**src/rtl/led_blink_pkg.sv**
```systemverilog
// Shared types and helpers for the LED blink driver.
package led_blink_pkg;

    typedef enum logic [1:0] {
        LB_IDLE = 2'd0,
        LB_ON   = 2'd1,
        LB_OFF  = 2'd2
    } led_state_t;

    function automatic int max2(input int a, input int b);
        return (a > b) ? a : b;
    endfunction

endpackage

```
**src/rtl/tick_prescaler.sv**
```systemverilog
// Free-running clk divider producing a one-cycle tick every DIV cycles.
module tick_prescaler #(
    parameter int DIV = 250000
) (
    input  logic clk,
    input  logic rst_n,
    input  logic restart,
    output logic tick
);

    localparam int CW = (DIV > 1) ? $clog2(DIV) : 1;

    logic [CW-1:0] count;

    // restart realigns the phase so a new LED phase always gets full-length ticks
    always_ff @(posedge clk) begin
        if (!rst_n || restart) begin
            count <= '0;
        end else if (count == CW'(DIV - 1)) begin
            count <= '0;
        end else begin
            count <= count + 1'b1;
        end
    end

    assign tick = (count == CW'(DIV - 1));

endmodule

```
**src/rtl/led_blink_driver.sv**
```systemverilog
// Converts single-cycle event pulses into queued, fixed-length LED blinks.
module led_blink_driver
    import led_blink_pkg::*;
#(
    parameter int CLK_DIV   = 250000,
    parameter int ON_TICKS  = 40,
    parameter int OFF_TICKS = 40,
    parameter int PEND_W    = 4
) (
    input  logic              clk,
    input  logic              rst_n,
    input  logic              pulse_in,
    output logic              led_out,
    output logic              busy,
    output logic [PEND_W-1:0] pending,
    output logic              overflow
);

    localparam int TCW = $clog2(max2(ON_TICKS, OFF_TICKS) + 1);

    led_state_t     state;
    logic [TCW-1:0] tick_cnt;
    logic           tick;
    logic           last_on;
    logic           last_off;
    logic           consume;
    logic           full;
    logic           inc;
    logic           dec;
    logic           restart;

    assign last_on  = (state == LB_ON)  && tick && (tick_cnt == TCW'(ON_TICKS - 1));
    assign last_off = (state == LB_OFF) && tick && (tick_cnt == TCW'(OFF_TICKS - 1));
    assign consume  = ((state == LB_IDLE) || last_off) && ((pending != '0) || pulse_in);
    assign full     = &pending;
    // A pulse arriving with an empty queue at consume is used directly: no inc, no dec
    assign inc      = pulse_in & ~(full & ~consume) & ~(consume & (pending == '0));
    assign dec      = consume & (pending != '0);
    assign restart  = (state == LB_IDLE) | consume | last_on;

    tick_prescaler #(
        .DIV(CLK_DIV)
    ) u_prescaler (
        .clk    (clk),
        .rst_n  (rst_n),
        .restart(restart),
        .tick   (tick)
    );

    always_ff @(posedge clk) begin
        if (!rst_n) begin
            state    <= LB_IDLE;
            led_out  <= 1'b0;
            tick_cnt <= '0;
            pending  <= '0;
            overflow <= 1'b0;
        end else begin
            overflow <= pulse_in & full & ~consume;

            case ({inc, dec})
                2'b10:   pending <= pending + 1'b1;
                2'b01:   pending <= pending - 1'b1;
                default: pending <= pending;
            endcase

            unique case (state)
                LB_IDLE: begin
                    if (consume) begin
                        state    <= LB_ON;
                        led_out  <= 1'b1;
                        tick_cnt <= '0;
                    end
                end
                LB_ON: begin
                    if (last_on) begin
                        state    <= LB_OFF;
                        led_out  <= 1'b0;
                        tick_cnt <= '0;
                    end else if (tick) begin
                        tick_cnt <= tick_cnt + 1'b1;
                    end
                end
                LB_OFF: begin
                    if (last_off) begin
                        tick_cnt <= '0;
                        if (consume) begin
                            state   <= LB_ON;
                            led_out <= 1'b1;
                        end else begin
                            state   <= LB_IDLE;
                        end
                    end else if (tick) begin
                        tick_cnt <= tick_cnt + 1'b1;
                    end
                end
                default: begin
                    state    <= LB_IDLE;
                    led_out  <= 1'b0;
                    tick_cnt <= '0;
                end
            endcase
        end
    end

    assign busy = (state != LB_IDLE);

endmodule

```
**config.mk**
```make
export PLATFORM = asap7
export DESIGN_NAME = led_blink_driver
export DESIGN_NICKNAME = d
export VERILOG_FILES = /design/src/rtl/led_blink_pkg.sv /design/src/rtl/tick_prescaler.sv /design/src/rtl/led_blink_driver.sv
export SDC_FILE = /design/constraint.sdc
export NUM_CORES = 1
export LEC_CHECK = 0
export BUFFER_PORTS_ARGS = -buffer_cell BUFx4_ASAP7_75t_R
export CAP_MARGIN = 20
export CORE_MARGIN = 1.2
export CORE_UTILIZATION = 25
export CORNER = BC
export CTS_CLUSTER_DIAMETER = 8
export DETAILED_ROUTE_END_ITERATION = 10
export HOLD_SLACK_MARGIN = 8.0
export PLACE_DENSITY_LB_ADDON = 0.12
export SLEW_MARGIN = 20
export SYNTH_ARGS = -nofsm -noshare
export SYNTH_HDL_FRONTEND = slang
export SYNTH_SLANG_ARGS = --single-unit
```
**constraint.sdc**
```tcl
# times in ps, capacitances in fF
create_clock -name clk -period 310 [get_ports clk]
set_input_delay 15.5 -clock clk [delete_from_list [all_inputs] [get_ports clk]]
set_output_delay 15.5 -clock clk [all_outputs]
set_load 5 [all_outputs]
```
==> impl_results.md, run 1 <==
* Crit path capture type: flop
* Leading cell type in the layout, fill and taps excluded: DFFHQNx1
* H-tree level count at 2
* Register area share after synthesis at 37.3%
* Die Wd at 12.4 µm
* CP dominant cell by count: AOI221x1
* Share of layout cells above drive strength 1 at 32.9%
* Vias in the first global route at approximately 1,500
* Gate Count Post-Synth at 194
* Starting density of the core at around a quarter
* Pin count of the biggest net entering global routing at 19
* Final Hold Viols at 0
* Total core area at 96.6 µm²
* Min-Delay Path Depth at 3
* DR vias/cell at 5.67
* Clk_skew at 3.47 ps
* Cell area after synthesis at 25.0 µm²
* Number of routed nets with antenna violations at 0
* RSZ-0062 raised after global routing: false
* Setup violators final at 0
* Period utilization at between 80% and 90%
* CP max-delay cell: DFFHQNx1
* GRT overflow at 0
* FF+latch area at roughly 9.3 µm²
* Worst Tran Pin Value at 97.0 ps
* Critical Path Start: u_prescaler.count[7]
* Reg2reg setup slack at between 40 and 50 ps
* Worst Path Max Fanout at 5
* Root Buffer: BUFx2
* Fillers at 461
* 1st-iter DRT viols at 56
* Peak VDD IR at ~0.005 V
* Synth area leaders: DFFHQNx1 (37%), AND3x1 (8.8%), NAND2x1 (6.7%)
* Setup crit start kind: flop
* Cell area after layout at around 29 µm²
* Critical path class: flop to flop
* TritonCTS buffer count at 5
* CP Cell Sequence: OR2x2, OR5x1, OR4x1, AOI221x1, FAx1, INVx1, AND3x1, AOI221x1, OA21x2
* Final net count at roughly 210
* Worst Path Arrival at a little over 300 ps
* Mean Syn Cell Area at 0.129 µm²
* Worst EP required at 349 ps
* Placed cell area at around 28 µm²
* Fin crit period at 265 ps
* Skew-Pair Late Insertion Delay at 38 ps
* Reg2reg path depth at 9
* Leak pwr at 17.6 nW
* Leading area contributor after synthesis: DFFHQNx1
* Hold Crit Class: input port to flop
* Outcome: finished clean
* Num rows at 36
* Area taken by multi-input logic gates at 14.3 µm²
* Hpwl dp at 310 µm
* Gp weighted congestion at 0.510
* Slew HR at 69.7%
* Commonest non-fill, non-tap cells in the layout: DFFHQNx1 (32), AND3x1 (25), INVx1 (19), NAND2x1 (19)
* Clk buf depth at 2
* I/O pins at 10
* Reg-to-reg endpoint: pending[2]
* Distinct cell type count after synthesis at 31
* Max Slew Vio Count at 0
* Syn. warnings at 1
* Pre-antenna DRT Iters at 2
* P per Cell Area at around 15,000 nW/µm²
* Antenna cells at 0
* Final core occ at between 20 and 30%
* Seq cells post-synth at 32
* DRC viols at 0
* Max Fclk at 3770 MHz
* Fin Hold WS at 10.2 ps
* Post-synth top area share at 37.3%
* Final WL at between 400 and 500 µm
* FF-to-FF Start: u_prescaler.count[7]
* Post-CTS Setup Inserts at 0
* Crit path capture: pending[2]
* Die H at 12.4 µm
* First-pass GRT wire length at 702 µm
* Vias at roughly 1,600
* Die area at 154 µm²
* Syn-to-layout area delta at 14.4%
* MaxCap Viol Count at 0
* Final setup TNS at 0 ps
* TritonCTS clock tree: done
* Port bufs at 9
* Reg clk slew, reported paths at about 24 ps
* Clock sinks at 32
* Overall Global Routing Usage at 3.55%
* CP peak stage delay at 51 ps
* Drt wl/cell at approximately 1.5 µm
* Synthesized net count at roughly 200
layer usage:
metal / wire length [µm] / share of wire [%] / track usage (%) / vias up
M2: 196 / 47 / 8.13 / 848
M3: 191 / 46 / 6.52 / 43
M1: - / - / - / 702
M4: 21 / 5.0 / 1.52 / 7
M5: 9 / 2.1 / 1.27 / 0
M7: 0 / 0 / 0 / -
M6: 0 / 0 / 0 / 0
worst min path at each step:
stage                         from    endpoint  slack (ps)
final                        rst_n  pending[1]          10
after detailed placement  pulse_in    overflow          39
after CTS                    rst_n  pending[1]           9
after global placement    pulse_in    overflow          39
after global routing         rst_n  pending[1]           9
after floorplan           pulse_in    overflow          15
state kept, by name, summed over array words and instances, names as in the netlist:
register,count
u_prescaler.count,18
tick_cnt,6
pending,4
state,2
led_out,1
overflow,1
synthesized netlist by cell type (all sizes together):
| library cell | number |
|---|---|
| OA21 | 8 |
| NOR2 | 2 |
| OAI21 | 8 |
| OA211 | 5 |
| XOR2 | 4 |
| AND5 | 1 |
| FA | 1 |
| AO21 | 1 |
| DFFHQN | 32 |
| AO31 | 1 |
| AND4 | 3 |
| AND3 | 25 |
| NOR3 | 4 |
| OR2 | 10 |
| INV | 19 |
| XNOR2 | 2 |
| BUF | 6 |
| OR4 | 10 |
| OR3 | 14 |
| OR5 | 4 |
| AOI221 | 2 |
| AND2 | 13 |
| NAND2 | 19 |
critical path: cells and delay by family, from the launching register on:
family,cells,cell delay [ps]
AO/OA/AOI/OAI,3,55
AND/OR/NAND/NOR,4,117
flip-flops,1,51
adder cells (fa/ha/maj),1,29
buffers and inverters,1,15
cell type report:
class                           instances  share of cell area [%]
Timing Repair Buffer                   15                    4.85
Sequential cell                        32                    32.7
Clock buffer                            7                    2.09
Tap cell                               72                    7.35
Inverter                               19                    2.91
Multi-Input combinational cell        137                    50.2
what timing repair did:
| item | in CTS | in global routing |
|---|---|---|
| hold buffers | 4 | 0 |
| gates resized for setup | 0 | 0 |
| endpoints found under the hold margin | 6 | 0 |
report_power, final:
part / total (mW) / internal (mW) / switching, mW
logic: 0.160 / 0.0734 / 0.0870
clock network: 0.0902 / 0.0372 / 0.0530
registers: 0.192 / 0.176 / 0.0152
through the flow:
stage | setup WS, ps | std cells | power, mW
after CTS | 43.2 | 282 | 0.449
after global routing | 31.0 | 282 | 0.461
after floorplan | 28.8 | 194 | 0.333
final | 44.9 | 282 | 0.442
after detailed placement | 40.1 | 271 | 0.360
after global placement | 44.7 | 271 | 0.361
kinds of logic after synthesis:
logic type	count (synthesis)	synth area share, %
buffers and inverters	25	5.31
DFF	32	37.3
xor gates and xnor gates	6	3.91
adders and majority gates	1	0.817
and+or+nand+nor	105	40.4
AOI/OAI and AO/OA	25	12.3
Power figures use the tool's default switching activity.
==> inputs of run 2 (changes only) <==
- CTS_BUF_LIST: not set -> BUFx2_ASAP7_75t_R BUFx4_ASAP7_75t_R BUFx8_ASAP7_75t_R
==> run 2 against run 1 <==
  * Count of clock-buffer cells in the layout is the same
  * Sequential cell count unchanged
  * Critical path type unchanged
  * Maximum frequency about the same
  * Power increased by 2.9%
  * Hold slack better by 0.24 ps
  * Register-to-register slack barely moved
  * Global-route usage did not move
  * Sequential power barely moved
  * Routed wire length unchanged
  * Clock power increased by 14%
  * Die area unchanged
  * Core utilization up 0.12 points
==> impl_results.md, run 2 (synthesized netlist as in run 1, its figures left out) <==
* Clk buf depth at 2
* Final Hold Viols at 0
* Clk_skew at approximately 3.3 ps
* Max FFs per register at 18
* Max Fclk at 3770 MHz
* Final setup TNS at 0 ps
* Drt wl/cell at 1.49 µm
* Pre-antenna DRT Iters at 2
* Period utilization at 85.6%
* Reg-to-reg endpoint: pending[2]
* First-pass GRT wire length at about 700 µm
* Critical Path Start: u_prescaler.count[7]
* Final core occ at 29.7%
* Total core area at 96.6 µm²
* I/O pins at 10
* Number of routed nets with antenna violations at 0
* Crit path capture type: flop
* Root Buffer: BUFx2
* TritonCTS buffer count at 5
* TritonCTS clock tree: done
* Max Slew Vio Count at 0
* Clock share of power at 22.6%
* MaxCap Viol Count at 0
* Crit path capture: pending[2]
* Hpwl dp at 310 µm
* Setup crit start kind: flop
* Worst Path Arrival at 304 ps
* Leading cell type in the layout, fill and taps excluded: DFFHQNx1
* Comb pwr share at 35.3%
* Outcome: finished clean
* Worst Path Max Fanout at 5
* DRC viols at 0
* Vias at 1,600
* Worst EP required at 349 ps
* Largest regs: u_prescaler.count (18), tick_cnt (6), pending (4)
* Total Power at ~0.46 mW
* Fin crit period at between 200 and 300 ps
* GRT overflow at 0
* Critical path class: flop to flop
* Die area at 154 µm²
* Die H at 12.4 µm
* 1st-iter DRT viols at 56
* Gp weighted congestion at 0.510
* H-tree level count at 2
* Slew HR at 69.7%
* Starting density of the core at 25.9%
* Vias in the first global route at about 1,500
* Most flops, register: u_prescaler.count
* Commonest non-fill, non-tap cells in the layout: DFFHQNx1 (32), AND3x1 (25), INVx1 (19), NAND2x1 (19)
* Leak pwr at roughly 18 nW
* Post-Place Worst Slack at 40.1 ps
* Switching pwr at 0.155 mW
* Pin count of the biggest net entering global routing at 19
* Post-CTS Resized at 0
* Worst Tran Pin Value at 97.0 ps
* Min-Delay Path Depth at 3
* DR vias/cell at 5.67
* Die Wd at 12.4 µm
* Reg2reg path depth at 9
* Port bufs at 9
* Final WL at 419 µm
* Min-delay src: rst_n
* Share of layout cells above drive strength 1 at 32.9%
* Hold Crit Class: input port to flop
* Clock sinks at 32
* P per Cell Area at 15,900 nW/µm²
* Antenna cells at 0
* Sequential Power Share at 42.1%
* Peak VDD IR at 0.00490 V
* Sw frac at 34.0%
* Setup WS post-layout at 44.7 ps
* Reg clk slew, reported paths at 23 ps
* Reg2reg setup slack at ~45 ps
* Num rows at 36
* Setup violators final at 0
* Final net count at 214
* RSZ-0062 raised after global routing: false
* Skew-Pair Late Insertion Delay at between 30 and 40 ps
* Syn-to-layout area delta at 14.8%
* Int Pwr at 0.300 mW
* Overall Global Routing Usage at 3.55%
* FF-to-FF Start: u_prescaler.count[7]
[run 2: changes by cell type in the layout (fill, tap and decap cells not counted)]
cell	before	now
BUFx4f	2	0
BUFx8	0	2
[run 2: metal layers]
metal / vias to the layer above / track usage (%) / routed length, µm
M4: 7 / 1.52 / 21
M7: - / 0 / 0
M6: 0 / 0 / 0
M2: 848 / 8.13 / 196
M5: 0 / 1.27 / 9
M1: 702 / - / -
M3: 43 / 6.52 / 191
[run 2: worst min-delay path by stage]
stage                      end  slack [ps]
finish              pending[1]          10
detailed placement    overflow          39
global route        pending[1]           9
global placement      overflow          39
floorplan             overflow          15
CTS                 pending[1]           9
[run 2: repair_timing]
action | CTS | global route
hold buffers | 4 | 0
setup buffers | 0 | 0
endpoints found under the hold margin | 6 | 0
[run 2: power by group through the flow]
| stage | clock network, mW | logic (mW) | registers [mW] |
|---|---|---|---|
| global route | 0.112 | 0.169 | 0.193 |
| floorplan | 0 | 0.140 | 0.193 |
| detailed placement | 0 | 0.161 | 0.199 |
| CTS | 0.107 | 0.163 | 0.192 |
| global placement | 0 | 0.162 | 0.199 |
| finish | 0.103 | 0.160 | 0.192 |
[run 2: stage by stage]
stage               std cells  hold WS, ps  instance area (µm²)
CTS                       282         9.23                 28.7
floorplan                 194         15.0                 25.0
global route              282         8.81                 28.7
global placement          271         38.5                 27.7
detailed placement        271         38.6                 27.7
finish                    282         10.4                 28.7
[run 2: critical path: stages (launching register included)]
cell and delay, ps:
DFFHQNx1 51, OR2x2 24, OR5x1 36, OR4x1 37, AOI221x1 21, FAx1 29, INVx1 15, AND3x1 20
AOI221x1 12, OA21x2 22
[run 2: layout make-up]
| cell class | count | area (µm²) |
|---|---|---|
| clock buffer | 7 | 0.714 |
| fill | 460 | 67.9 |
| inverter | 19 | 0.831 |
| multi-input combinational | 137 | 14.3 |
| sequential | 32 | 9.33 |
| tap | 72 | 2.10 |
| timing repair buffer | 15 | 1.39 |
